## config.mk

```make
export PLATFORM = ihp-sg13g2
export DESIGN_NAME = evt_tcdm_slave
export DESIGN_NICKNAME = d
export VERILOG_FILES = /design/src/rtl/sne_evt_stream_pkg.sv /design/src/rtl/evt_sync_fifo.sv /design/src/rtl/evt_tcdm_slave.sv
export SDC_FILE = /design/constraint.sdc
export NUM_CORES = 1
export LEC_CHECK = 0
export BUFFER_PORTS_ARGS = -buffer_cell sg13g2_buf_2
export CORE_MARGIN = 30
export CORE_UTILIZATION = 55
export CTS_CLUSTER_DIAMETER = 30
export DETAILED_ROUTE_END_ITERATION = 10
export GPL_TIMING_DRIVEN = 0
export MAX_ROUTING_LAYER = Metal4
export PLACE_DENSITY = 0.74
export SYNTH_ARGS = -nofsm -noshare
export SYNTH_HDL_FRONTEND = slang
export SYNTH_SLANG_ARGS = --single-unit
```

## constraint.sdc

```tcl
create_clock -name system_clk_i -period 1.5 [get_ports system_clk_i]
set_input_delay 0.15 -clock system_clk_i [delete_from_list [all_inputs] [get_ports system_clk_i]]
set_output_delay 0.15 -clock system_clk_i [all_outputs]
set_load 0.1 [all_outputs]
```

## src/rtl/sne_evt_stream_pkg.sv

```systemverilog
// rtl/sne_evt_stream_pkg.sv - shared types and register map for the SNE event TCDM slave
package sne_evt_stream_pkg;

  // One SNE event as carried on the TX/RX streams and the TCDM data bus
  typedef logic [31:0] evt_word_t;

  // Register select, taken from byte-address bits [3:2]
  typedef enum logic [1:0] {
    EVT_SLV_DATA   = 2'd0,
    EVT_SLV_STATUS = 2'd1,
    EVT_SLV_CTRL   = 2'd2,
    EVT_SLV_RX_THR = 2'd3
  } evt_slv_reg_e;

  // STATUS word layout
  localparam int unsigned STS_TX_EMPTY   = 0;
  localparam int unsigned STS_RX_EMPTY   = 1;
  localparam int unsigned STS_TX_FULL    = 2;
  localparam int unsigned STS_RX_OVF     = 3;
  localparam int unsigned STS_RX_CNT_LSB = 16;
  localparam int unsigned STS_TX_CNT_LSB = 24;

  // CTRL command bits (self-clearing, act only on the write cycle)
  localparam int unsigned CTRL_FLUSH_TX = 0;
  localparam int unsigned CTRL_FLUSH_RX = 1;
  localparam int unsigned CTRL_CLR_OVF  = 2;

endpackage

```

## src/rtl/evt_sync_fifo.sv

```systemverilog
// rtl/evt_sync_fifo.sv - single-clock event FIFO with push/pop/flush and occupancy count
module evt_sync_fifo
  import sne_evt_stream_pkg::*;
#(
  parameter int unsigned DEPTH = 8
) (
  input  logic                   i_clk,
  input  logic                   i_rst_n,
  input  logic                   i_push,
  input  evt_word_t              i_data,
  input  logic                   i_pop,
  input  logic                   i_flush,
  output evt_word_t              o_data,
  output logic                   o_full,
  output logic                   o_empty,
  output logic [$clog2(DEPTH):0] o_count
);

  localparam int unsigned PTR_W = $clog2(DEPTH);
  localparam int unsigned CNT_W = PTR_W + 1;

  evt_word_t        r_mem [DEPTH];
  logic [PTR_W-1:0] r_wptr;
  logic [PTR_W-1:0] r_rptr;
  logic [CNT_W-1:0] r_cnt;
  logic             w_push_ok;
  logic             w_pop_ok;

  // A pop on empty is ignored; a push on full only lands if a pop frees the slot this cycle
  assign w_pop_ok  = i_pop & ~o_empty;
  assign w_push_ok = i_push & (~o_full | w_pop_ok);

  assign o_full  = (r_cnt == CNT_W'(DEPTH));
  assign o_empty = (r_cnt == '0);
  assign o_count = r_cnt;
  // Head reads as zero when empty so the stream data never exposes stale storage
  assign o_data  = o_empty ? '0 : r_mem[r_rptr];

  // Pointer and count update; flush overrides any push or pop in the same cycle
  always_ff @(posedge i_clk or negedge i_rst_n) begin
    if (!i_rst_n) begin
      r_wptr <= '0;
      r_rptr <= '0;
      r_cnt  <= '0;
    end else if (i_flush) begin
      r_wptr <= '0;
      r_rptr <= '0;
      r_cnt  <= '0;
    end else begin
      if (w_push_ok) r_wptr <= r_wptr + PTR_W'(1);
      if (w_pop_ok)  r_rptr <= r_rptr + PTR_W'(1);
      r_cnt <= r_cnt + CNT_W'(w_push_ok) - CNT_W'(w_pop_ok);
    end
  end

  // Storage write, no reset needed since empty entries are never observed
  always_ff @(posedge i_clk) begin
    if (w_push_ok && !i_flush) r_mem[r_wptr] <= i_data;
  end

endmodule

```

## src/rtl/evt_tcdm_slave.sv

```systemverilog
// rtl/evt_tcdm_slave.sv - TCDM responder exposing the SNE TX/RX event streams as memory-mapped FIFOs
module evt_tcdm_slave
  import sne_evt_stream_pkg::*;
#(
  parameter int unsigned TX_DEPTH   = 8,
  parameter int unsigned RX_DEPTH   = 8,
  parameter evt_word_t   EMPTY_WORD = 32'h0000_0000
) (
  input  logic        system_clk_i,
  input  logic        system_rst_ni,
  input  logic        tcdm_req_i,
  output logic        tcdm_gnt_o,
  input  logic [31:0] tcdm_add_i,
  input  logic        tcdm_wen_i,
  input  logic [3:0]  tcdm_be_i,
  input  logic [31:0] tcdm_data_i,
  output logic [31:0] tcdm_r_data_o,
  output logic        tcdm_r_valid_o,
  output logic        evt_tx_valid_o,
  input  logic        evt_tx_ready_i,
  output logic [31:0] evt_tx_data_o,
  input  logic        evt_rx_valid_i,
  output logic        evt_rx_ready_o,
  input  logic [31:0] evt_rx_data_i,
  output logic        irq_o
);

  localparam int unsigned TX_CNT_W = $clog2(TX_DEPTH) + 1;
  localparam int unsigned RX_CNT_W = $clog2(RX_DEPTH) + 1;

  evt_slv_reg_e        w_reg;
  logic                w_gnt;
  logic                w_wr;
  logic                w_rd;
  logic                w_tx_push;
  logic                w_tx_pop;
  logic                w_tx_flush;
  logic                w_tx_full;
  logic                w_tx_empty;
  logic [TX_CNT_W-1:0] w_tx_cnt;
  evt_word_t           w_tx_head;
  logic                w_rx_push;
  logic                w_rx_pop;
  logic                w_rx_flush;
  logic                w_rx_full;
  logic                w_rx_empty;
  logic                w_rx_drop;
  logic [RX_CNT_W-1:0] w_rx_cnt;
  evt_word_t           w_rx_head;
  logic                w_ctrl_we;
  logic                w_thr_we;
  evt_word_t           w_status;
  evt_word_t           w_rd_data;
  logic                w_unused;

  logic                r_live;
  logic                r_rvalid;
  evt_word_t           r_rdata;
  logic                r_rx_ovf;
  logic [7:0]          r_rx_thr;

  assign w_reg = evt_slv_reg_e'(tcdm_add_i[3:2]);

  // Grant follows the request except for a DATA write into a full TX FIFO; r_live keeps
  // every output low while in reset and for the first edge after release
  assign w_gnt = tcdm_req_i & r_live &
                 ~(~tcdm_wen_i & (w_reg == EVT_SLV_DATA) & w_tx_full);
  assign w_wr  = w_gnt & ~tcdm_wen_i;
  assign w_rd  = w_gnt &  tcdm_wen_i;

  assign w_tx_push  = w_wr & (w_reg == EVT_SLV_DATA) & (tcdm_be_i == 4'hF);
  assign w_tx_pop   = evt_tx_valid_o & evt_tx_ready_i;
  assign w_ctrl_we  = w_wr & (w_reg == EVT_SLV_CTRL);
  assign w_thr_we   = w_wr & (w_reg == EVT_SLV_RX_THR);
  assign w_tx_flush = w_ctrl_we & tcdm_data_i[CTRL_FLUSH_TX];
  assign w_rx_flush = w_ctrl_we & tcdm_data_i[CTRL_FLUSH_RX];

  // RX never back-pressures: an event that finds the FIFO full (and no pop) is dropped
  assign w_rx_push = evt_rx_valid_i & evt_rx_ready_o;
  assign w_rx_pop  = w_rd & (w_reg == EVT_SLV_DATA);
  assign w_rx_drop = w_rx_push & w_rx_full & ~w_rx_pop;

  assign w_unused = ^{tcdm_add_i[31:4], tcdm_add_i[1:0]};

  evt_sync_fifo #(.DEPTH(TX_DEPTH)) u_tx_fifo (
    .i_clk   (system_clk_i),
    .i_rst_n (system_rst_ni),
    .i_push  (w_tx_push),
    .i_data  (tcdm_data_i),
    .i_pop   (w_tx_pop),
    .i_flush (w_tx_flush),
    .o_data  (w_tx_head),
    .o_full  (w_tx_full),
    .o_empty (w_tx_empty),
    .o_count (w_tx_cnt)
  );

  evt_sync_fifo #(.DEPTH(RX_DEPTH)) u_rx_fifo (
    .i_clk   (system_clk_i),
    .i_rst_n (system_rst_ni),
    .i_push  (w_rx_push),
    .i_data  (evt_rx_data_i),
    .i_pop   (w_rx_pop),
    .i_flush (w_rx_flush),
    .o_data  (w_rx_head),
    .o_full  (w_rx_full),
    .o_empty (w_rx_empty),
    .o_count (w_rx_cnt)
  );

  assign tcdm_gnt_o     = w_gnt;
  assign tcdm_r_valid_o = r_rvalid;
  assign tcdm_r_data_o  = r_rdata;
  assign evt_tx_valid_o = ~w_tx_empty;
  assign evt_tx_data_o  = w_tx_head;
  assign evt_rx_ready_o = r_live;
  assign irq_o          = (r_rx_thr != 8'd0) && (8'(w_rx_cnt) >= r_rx_thr);

  // STATUS word assembled from the current FIFO state
  always_comb begin
    w_status                           = '0;
    w_status[STS_TX_CNT_LSB +: 8]      = 8'(w_tx_cnt);
    w_status[STS_RX_CNT_LSB +: 8]      = 8'(w_rx_cnt);
    w_status[STS_RX_OVF]               = r_rx_ovf;
    w_status[STS_TX_FULL]              = w_tx_full;
    w_status[STS_RX_EMPTY]             = w_rx_empty;
    w_status[STS_TX_EMPTY]             = w_tx_empty;
  end

  // Read data mux; writes and ungranted cycles return zero
  always_comb begin
    w_rd_data = '0;
    if (w_rd) begin
      case (w_reg)
        EVT_SLV_DATA:   w_rd_data = w_rx_empty ? EMPTY_WORD : w_rx_head;
        EVT_SLV_STATUS: w_rd_data = w_status;
        EVT_SLV_CTRL:   w_rd_data = '0;
        EVT_SLV_RX_THR: w_rd_data = {24'd0, r_rx_thr};
        default:        w_rd_data = '0;
      endcase
    end
  end

  // Response pipeline, overflow flag, threshold register and post-reset enable
  always_ff @(posedge system_clk_i or negedge system_rst_ni) begin
    if (!system_rst_ni) begin
      r_live   <= 1'b0;
      r_rvalid <= 1'b0;
      r_rdata  <= '0;
      r_rx_ovf <= 1'b0;
      r_rx_thr <= 8'd0;
    end else begin
      r_live   <= 1'b1;
      r_rvalid <= w_gnt;
      r_rdata  <= w_rd_data;
      if (w_ctrl_we && tcdm_data_i[CTRL_CLR_OVF]) r_rx_ovf <= 1'b0;
      if (w_rx_drop) r_rx_ovf <= 1'b1;
      if (w_thr_we) r_rx_thr <= tcdm_data_i[7:0];
    end
  end

endmodule

```

Word level (Yosys, flattened, before mapping) --
Memory sizes are Yosys's and may differ from the RTL's. Cells that the tools add are included.
Operators by class: multiplexer cells 20, order comparisons 1, eq/ne operators 6, reduce and logical (&&, ||, !) cells 15, bitwise gates (word level) 30, add/subtract/negate cells 8
Operators by type and width (count):
- $pmux 32 s4 | 1
- $mux 32 | 3
- $mux 3 | 8
- $and 1x1->1 | 21
- $add 3x1->3 const B | 4
- $eq 4x4->1 const B | 3
- $reduce_bool 2->1 | 5
- $add 4x1->4 | 2
- $ge 4x8->1 | 1
- $logic_not 4->1 | 2
- $mux 4 | 2
- $reduce_bool 8->1 | 1
- $sub 4x1->4 | 2
- $not 1->1 | 7
- $mux 1 | 6
- $eq 2x2->1 const B | 2
- $logic_and 1x1->1 | 4
- $eq 2x1->1 const B | 1
- $logic_not 1->1 | 2
- $logic_not 2->1 | 1
- $or 1x1->1 | 2
Storage, ports and cells: output and inout bits 69, input bits 106, memories 2, logic and storage cells 93, bits in writable memories 512, bits in registers 63
Memories:
- u_rx_fifo.r_mem | depth 8, bits a word 32, rd ports 1, clocked after memory_dff 0, write ports 1, RTL line evt_sync_fifo.sv:22 | evt_word_t r_mem [DEPTH];
- u_tx_fifo.r_mem | depth 8, bits a word 32, rd ports 1, clocked after memory_dff 0, write ports 1, RTL line evt_sync_fifo.sv:22

Depth between registers and ports, before layout --
Gate-level depths: netlist of the first run.
depth in word-level cells 13, mapped depth 10, depth with buffers taken out 5

By module --
Synthesis of the first run repeated with hierarchy kept, for this count alone.
Second synthesis, totals: cell total of the unflattened synthesis 1911, area, all modules 50015.0 µm²
By module, submodules not included:
- evt_sync_fifo (u_tx_fifo) | times used 1, cells each 929, seq. area each 13031.0 µm², area each 23423.3 µm²
- evt_sync_fifo (u_rx_fifo) | times used 1, cells each 823, seq. area each 13031.0 µm², area each 23306.6 µm²
- evt_tcdm_slave | times used 1, cells each 159, seq. area each 2106.5 µm², area each 3285.2 µm²

Worst setup path before layout of the first run --
No wires, ideal clock.
kind register -> output, start point register u_rx_fifo.r_cnt[0], in the netlist u_rx_fifo.o_count[0], end point output irq_o, cell stages (with the launch flop) 7, slack -444 ps, data required time 1350 ps, arrival 1794 ps, path buffers 1, path through dfrbpq_1 -> buf_2 -> nor2b_1 -> a21o_1 -> o21ai_1 -> a221oi_1 -> nor4_1
On the way: cells in the longest elaborated chain, start to end 2
RTL lines:
- start: declaration | RTL line evt_sync_fifo.sv:25 | logic [CNT_W-1:0] r_cnt;
- start signal: assignment | RTL line evt_sync_fifo.sv:52 | r_cnt <= r_cnt + CNT_W'(w_push_ok) - CNT_W'(w_pop_ok);
- $ge 4x8->1 | RTL line evt_tcdm_slave.sv:117 | assign irq_o = (r_rx_thr != 8'd0) && (8'(w_rx_cnt) >= r_rx_thr);
- $logic_and 1x1->1 | RTL line evt_tcdm_slave.sv:117
- end: declaration | RTL line evt_tcdm_slave.sv:25 | output logic irq_o
Every way passes these cells.

Final worst setup path of the first run --
start point register r_live, in the netlist evt_rx_ready_o, end point memory u_tx_fifo.r_mem[6][24] (netlist name)
On the way: cells in the longest elaborated chain, start to end 9, elaborated cells between the ends (all ways) 12, those cells by class 2 x mux; 8 x bitwise; 2 x reduce/logical
RTL lines:
- start: declaration | RTL line evt_tcdm_slave.sv:56 | logic r_live;
- start signal: assignment | RTL line evt_tcdm_slave.sv:147 | r_live <= 1'b0;
- start signal: assignment | RTL line evt_tcdm_slave.sv:153 | r_live <= 1'b1;
- $and 1x1->1 (*) (2 in series) | RTL line evt_tcdm_slave.sv:66 | assign w_gnt = tcdm_req_i & r_live &
- $and 1x1->1 (*) | RTL line evt_tcdm_slave.sv:68 | assign w_wr = w_gnt & ~tcdm_wen_i;
- $and 1x1->1 (on tied branches) | RTL line evt_tcdm_slave.sv:71, evt_tcdm_slave.sv:73
- $and 1x1->1 (on tied branches) | RTL line evt_tcdm_slave.sv:71, evt_tcdm_slave.sv:75
- $and 1x1->1 or $logic_not 1->1 (tied branches) | RTL line evt_sync_fifo.sv:31, evt_sync_fifo.sv:58
- $logic_and 1x1->1 (*) | RTL line evt_sync_fifo.sv:58 | if (w_push_ok && !i_flush) r_mem[r_wptr] <= i_data;
- $mux 1 (*) | RTL line evt_sync_fifo.sv:58
- $mux 1 (not written as such) (*) | RTL line evt_sync_fifo.sv:58
- end: declaration | RTL line evt_sync_fifo.sv:22
Every way passes the cells marked *; elsewhere a longest branch is shown, timed or not.

==> flow_metrics.env, run 1 <==
export IMPL_drt_iter0_drc=1079
export IMPL_grt_usage_pct=15.6
export IMPL_power_mw=70.1
export IMPL_cts_root_buf="buf_16"
export IMPL_worst_slack_ns=-0.206
export IMPL_finalCriticalPeriod_ns=1.71
export IMPL_slowest_stage="dfrbpq_2"
export IMPL_whs_path_depth=2
export IMPL_via_count=18300
export IMPL_finalSetupViolCount=534
export IMPL_coreArea_um2=87500
export IMPL_row_count=78
export IMPL_ys_seq_area_share_pct=58.0
export IMPL_yosysWarnings=1
export IMPL_grt_pass1_vias=19500
export IMPL_grt_pass1_wl_mm=163
export IMPL_clkLatencyLatePin_ns=0.41
export IMPL_yosys_most_used_dff="dfrbpq_1"
export IMPL_fin_crit_sh_pct=114
export IMPL_h_tree_depth=5
export IMPL_place_ws_ns=-0.825
export IMPL_routedWlPerCell_um=38.2
export IMPL_holdWs_ns=0.0522
export IMPL_synth_comb_area_leader="multiplexers"
export IMPL_cp_top_family="buffers and inverters"
export IMPL_share_comb_of_total_power_pct=19.4
export IMPL_max_freq_ghz=0.586
export IMPL_tapCellCount=0
export IMPL_port_buffers=76
export IMPL_multi_input_area_um2=18100
export IMPL_worstSetupEndpointType="flip-flop"
export IMPL_cts_sinks=575
export IMPL_critical_path_class="reg -> reg"
export IMPL_drc=0
export IMPL_switching_share_pct=20.1
export IMPL_slowest_delay_ns=0.22
export IMPL_power_density_nw_per_um2=986
export IMPL_ys_types=35
export IMPL_hold_viol=0
export IMPL_worstMarginPinSlew_ns=0.399
export IMPL_finalSetupTns_ns=-49.64
export IMPL_startpoint_type="flip-flop"
export IMPL_final_antenna_net_count=0
export IMPL_p_switching_mw=14.1
export IMPL_area_growth_pct=46.4
export IMPL_cp_arrival_ns=1.99
export IMPL_layout_drive_gt1_share_pct=23.0
export IMPL_fin_worst_skew_ns=0.0213
export IMPL_antenna_found_initial=1
export IMPL_drt_pass1_iter_count=5
export IMPL_fill_cells=2504
export IMPL_cap_violations=0
export IMPL_slew_headroom_pct=84.1
export IMPL_grt_overflow_total=0
export IMPL_crit_top_cell="buf_16"
export IMPL_fin_cells=3012
export IMPL_globalplace_congestion=0.636
export IMPL_placed_cell_area_um2=54300
export IMPL_worstPathRequired_ns=1.78
export IMPL_path_cells="nand3b_1, buf_4, or4_1, buf_8, nor2_2, buf_2, nand4_1, buf_8, buf_16, buf_16, buf_16, mux2_1"
export IMPL_outcome="complete, but fails checks"
export IMPL_hpwlAfterDp_mm=71.7
export IMPL_yosys_area_share_xor_xnor_pct=0.299
export IMPL_pwr_share_clk_pct=42.1
export IMPL_internal_power_mw=55.9
export IMPL_clkTransAtPathRegs_ns=0.02
export IMPL_peakVddDrop_uv=12000
export IMPL_numCtsBuffers=208
export IMPL_netlist_area_um2=48600
export IMPL_cts_tree="built"
export IMPL_via_per_inst=6.08
export IMPL_clock_path_buffers=4
export IMPL_wl_mm=115
export IMPL_die_area_um2=128000
export IMPL_synthMuxAreaShare_pct=29.5
export IMPL_placed_cells=2546
export IMPL_synthCells=1831
export IMPL_power_leakage_nw=1910
export IMPL_ios=175
export IMPL_ys_seq_elements=575
export IMPL_slew_violations=0
export IMPL_seqPwrFrac_pct=38.5
export IMPL_critPathMaxFanout=8
export IMPL_avgSynthCellArea_um2=26.5
export IMPL_fin_area_um2=71100
export IMPL_reg2reg_depth=12
export IMPL_hold_class="in -> reg"
export IMPL_die_height_um=357
export IMPL_worst_path_buf_inv=7
export IMPL_violations="max-fanout violations, negative setup slack"
export IMPL_final_core_util_pct=81.3
export IMPL_seq_area_um2=28200
export IMPL_nNetsFinal=3005
export IMPL_start_util_pct=55.5
export IMPL_synth_compound_area_share_pct=2.06
export IMPL_synthSimpleGateAreaFrac_pct=4.76
export IMPL_grt_max_degree=17
export IMPL_die_x_um=357
export IMPL_cp_depth=12
export IMPL_rsz0062_at_grt="yes"
export IMPL_drv_fanout=1
logic make-up after synthesis:
group	count (synthesis)
xor+xnor	10
buf+inv	234
mux	649
flops	575
compound gates	108
other cells	1
simple gates	254
Yosys cell counts (12+ instances only):
| master | n | area [µm²] |
|---|---|---|
| dfrbpq_1 | 575 | 28200 |
| mux2_1 | 522 | 9470 |
| buf_1 | 137 | 994 |
| mux4_1 | 127 | 4840 |
| a21oi_1 | 77 | 699 |
| nand2_1 | 75 | 544 |
| nand2b_1 | 53 | 481 |
| buf_4 | 42 | 610 |
| o21ai_1 | 24 | 218 |
| nor2_1 | 23 | 167 |
| buf_2 | 18 | 163 |
| and2_1 | 16 | 145 |
| nor2b_1 | 16 | 145 |
| buf_8 | 14 | 330 |
| nand4_1 | 14 | 152 |
| inv_1 | 13 | 70.8 |
| nand3_1 | 12 | 109 |
area by class of cell:
class                   instances  share of cell area, %
flip-flops and latches        575                   39.6
diodes                          1                0.00766
tie cells                     513                   5.24
plain buffers                 202                   4.49
inverters                      13                 0.0996
multi-input cells            1021                   25.4
repair buffers                365                   9.96
clock inverters                82                  0.743
clock buffers                 240                   14.4
timing repair:
action                                 CTS  global route
resized for setup                      526            46
endpoints found under the hold margin  126            12
pin swaps                               67            36
setup endpoints to repair              560           543
setup buffers                          102            34
hold buffers                            33             2
state kept, by name, summed over array words and instances (netlist names):
register and flops:
r_rx_ovf 1, u_rx_fifo.r_rptr 3, u_rx_fifo.r_mem 256, u_tx_fifo.o_count 4
r_rx_thr 8, u_rx_fifo.o_count 4, u_tx_fifo.r_rptr 3, u_tx_fifo.r_mem 256
u_rx_fifo.r_wptr 3, evt_rx_ready_o 1, tcdm_r_data_o 32, u_tx_fifo.r_wptr 3
tcdm_r_valid_o 1
routing by layer:
metal	up-vias	wire [µm]	track usage, %
Metal1	8950	-	-
Metal2	8860	63200	28.5
Metal3	513	47200	17.2
Metal4	0	4570	0.710
Metal5	-	0	-
power groups by stage:
stage | clock (mW) | sequential (mW) | combinational (mW)
floorplan | 0 | 26.6 | 8.40
global placement | 0 | 26.8 | 10.3
detailed placement | 0 | 27.0 | 10.8
CTS | 29.4 | 26.9 | 12.9
global route | 30.3 | 27.2 | 14.2
finish | 29.5 | 27.0 | 13.6
worst paths after layout:
kind | start | end | slack, ns
setup / recovery | evt_rx_ready_o | u_tx_fifo.r_mem[6][24] | -0.21
hold / removal | tcdm_data_i[11] | u_tx_fifo.r_mem[7][11] | 0.05
setup reg to reg | evt_rx_ready_o | u_tx_fifo.r_mem[6][24] | -0.21
hold reg to reg | r_rx_ovf | r_rx_ovf | 0.30
max in group asynchronous | system_rst_ni | u_rx_fifo.o_count[2] | 0.43
min in group asynchronous | system_rst_ni | u_tx_fifo.r_rptr[2] | 0.40
placed cells by master (no fill, tap or decap), types with 15 or more instances in the layout:
cell type and instances:
nor2_1 23, a21oi_1 44, nand2_2 31, buf_2 87
nand2b_1 53, nand2_1 45, mux2_1 522, mux4_1 127
inv_2 36, buf_16 299, nor2b_1 15, a21oi_2 33
buf_1 202, buf_4 27, dfrbpq_1 569, inv_1 56
o21ai_1 24, and2_1 16, tiehi 513, dlygate4sd3_1 35
buf_8 157
worst register-to-register path, delay by kind of cell (launching register included):
kind / cells / stage delay [ns]
flops: 1 / 0.22
buf+inv: 7 / 0.70
simple gates: 4 / 0.56
mux: 1 / 0.13
Power figures use the tool's default switching activity.
==> inputs of run 2 (changes only) <==
Settings changed: PLACE_DENSITY 0.74 to 0.79.
==> run 2 against run 1 <==
Compared with the run above: the run still ends with max-fanout violations, negative setup slack unresolved; clock skew fell by 0.0018 ns; sequential power rose by 1%; flip-flop and latch count did not move; sequential share of layout area fell by 0.87 points; count of clock-buffer cells in the layout fell by 8; first-iteration DRC count rose by 100%; register-to-register slack got worse by 0.06 ns; critical path depth fell by 3; global-route usage rose by 2.1 points; highest routed layer unchanged.
==> flow_metrics.env, run 2 (synthesized netlist as in run 1, its figures left out) <==
export IMPL_slowest_stage="nand4_1"
export IMPL_fin_area_um2=72700
export IMPL_via_per_inst=7.01
export IMPL_wl_mm=148
export IMPL_crit_top_cell="buf_8"
export IMPL_routedWlPerCell_um=48.9
export IMPL_layout_commonest_cell="dfrbpq_1"
export IMPL_power_mw=72.2
export IMPL_drt_pass1_iter_count=7
export IMPL_violations="max-fanout violations, negative setup slack"
export IMPL_critPathMaxFanout=5
export IMPL_path_cells="buf_8, buf_1, nand2_1, nor3_2, nand4_1, buf_4, buf_8, buf_8, mux2_1"
export IMPL_grt_pass1_vias=20300
export IMPL_worstSetupEndpointType="flip-flop"
export IMPL_final_cell_mix="564 x dfrbpq_1, 522 x mux2_1, 513 x tiehi"
export IMPL_hold_class="in -> reg"
export IMPL_layout_drive_gt1_share_pct=24.5
export IMPL_worstPathRequired_ns=1.77
export IMPL_cap_violations=0
export IMPL_drt_iter0_drc=2170
export IMPL_startpoint_type="flip-flop"
export IMPL_crit_path_start="evt_rx_ready_o"
export IMPL_min_delay_start="evt_rx_data_i[6]"
export IMPL_placed_cell_area_um2=54300
export IMPL_peakVddDrop_uv=17900
export IMPL_numCtsBuffers=202
export IMPL_nNetsFinal=3024
export IMPL_start_util_pct=55.5
export IMPL_port_buffers=76
export IMPL_cts_root_buf="buf_16"
export IMPL_fin_worst_skew_ns=0.0195
export IMPL_worst_path_buf_inv=5
export IMPL_ios=175
export IMPL_outcome="complete, but fails checks"
export IMPL_die_height_um=357
export IMPL_hpwlAfterDp_mm=71.9
export IMPL_drc=0
export IMPL_tapCellCount=0
export IMPL_via_count=21200
export IMPL_final_antenna_net_count=0
export IMPL_globalplace_congestion=0.656
export IMPL_worstMarginPinSlew_ns=0.423
export IMPL_holdWs_ns=0.0525
export IMPL_die_x_um=357
export IMPL_power_leakage_nw=1890
export IMPL_die_area_um2=128000
export IMPL_slew_violations=0
export IMPL_row_count=78
export IMPL_fin_cells=3024
export IMPL_critical_path_class="reg -> reg"
export IMPL_finalSetupTns_ns=-59.17
export IMPL_clkLatencyLatePin_ns=0.41
export IMPL_finalCriticalPeriod_ns=1.76
export IMPL_area_growth_pct=49.7
export IMPL_antenna_found_initial=0
export IMPL_clkTransAtPathRegs_ns=0.02
export IMPL_grt_max_degree=17
export IMPL_cp_depth=9
export IMPL_cp_top_family="simple AND/OR/NAND/NOR gates"
export IMPL_reg2reg_depth=9
export IMPL_grt_pass1_wl_mm=182
export IMPL_rsz0062_at_grt="yes"
export IMPL_h_tree_depth=5
export IMPL_slowest_delay_ns=0.25
export IMPL_cp_arrival_ns=2.03
export IMPL_num_antenna_cells=0
export IMPL_whs_path_depth=2
export IMPL_fin_crit_sh_pct=117
export IMPL_final_core_util_pct=83.1
export IMPL_place_ws_ns=-0.691
export IMPL_grt_usage_pct=17.6
export IMPL_placed_cells=2545
export IMPL_drv_fanout=1
export IMPL_max_freq_ghz=0.568
export IMPL_cts_tree="built"
export IMPL_finalSetupViolCount=538
export IMPL_clock_path_buffers=4
export IMPL_coreArea_um2=87500
export IMPL_hold_viol=0
export IMPL_worst_slack_ns=-0.262
export IMPL_cts_sinks=575
export IMPL_power_density_nw_per_um2=993
export IMPL_grt_overflow_total=0
export IMPL_reg2reg_from="evt_rx_ready_o"
export IMPL_fill_cells=2147
export IMPL_slew_headroom_pct=83.1
run 2: cell count changes in the layout (fill, tap and decap cells not counted), sizes merged:
cell and delta:
buf +29, antennanp -1, dlygate4sd3 -12, inv -4
run 2: layout make-up:
| type | instances | area, µm² | area share (%) |
|---|---|---|---|
| Buffer | 200 | 3650 | 5.03 |
| Multi-Input combinational cell | 1021 | 18100 | 24.9 |
| Inverter | 13 | 87.1 | 0.120 |
| Timing Repair Buffer | 392 | 8200 | 11.3 |
| Clock inverter | 78 | 559 | 0.769 |
| Tie cell | 513 | 3720 | 5.12 |
| Clock buffer | 232 | 10200 | 14.0 |
| Sequential cell | 575 | 28200 | 38.8 |
run 2: worst register-to-register path, stage by stage, from the launching register on:
cell and delay, ns:
dfrbpq_2 0.24, buf_8 0.10, buf_1 0.09, nand2_1 0.23, nor3_2 0.20, nand4_1 0.25
buf_4 0.18, buf_8 0.10, buf_8 0.08, mux2_1 0.16
run 2: worst paths after layout:
path	endpoint	slack, ns
max	u_rx_fifo.r_mem[5][11]	-0.26
min	u_rx_fifo.r_mem[5][6]	0.05
max reg2reg	u_rx_fifo.r_mem[5][11]	-0.26
min reg2reg	u_rx_fifo.r_mem[1][5]	0.32
max in group asynchronous	u_rx_fifo.o_count[3]	0.67
min in group asynchronous	u_tx_fifo.r_wptr[1]	0.16
run 2: report_power, final:
part           internal [mW]  switching (mW)
Sequential              25.7            1.74
Combinational           8.50            6.04
Clock                   21.9            8.37
Total                   56.0            16.1
run 2: what timing repair did:
action / in CTS / in global routing
setup endpoints to repair: 564 / 547
hold buffers: 23 / 0
resized for setup: 490 / 207
hold endpoints to repair: 73 / 0
setup buffers: 75 / 100
pin swaps: 56 / 44
run 2: per-layer routing:
| metal | share of wire, % | up-vias | wire (µm) | track usage [%] |
|---|---|---|---|---|
| Metal1 | - | 8977 | - | - |
| Metal2 | 53 | 10800 | 78300 | 33.1 |
| Metal3 | 38 | 1442 | 55500 | 18.3 |
| Metal4 | 9.5 | 0 | 14100 | 1.41 |
| Metal5 | 0 | - | 0 | - |
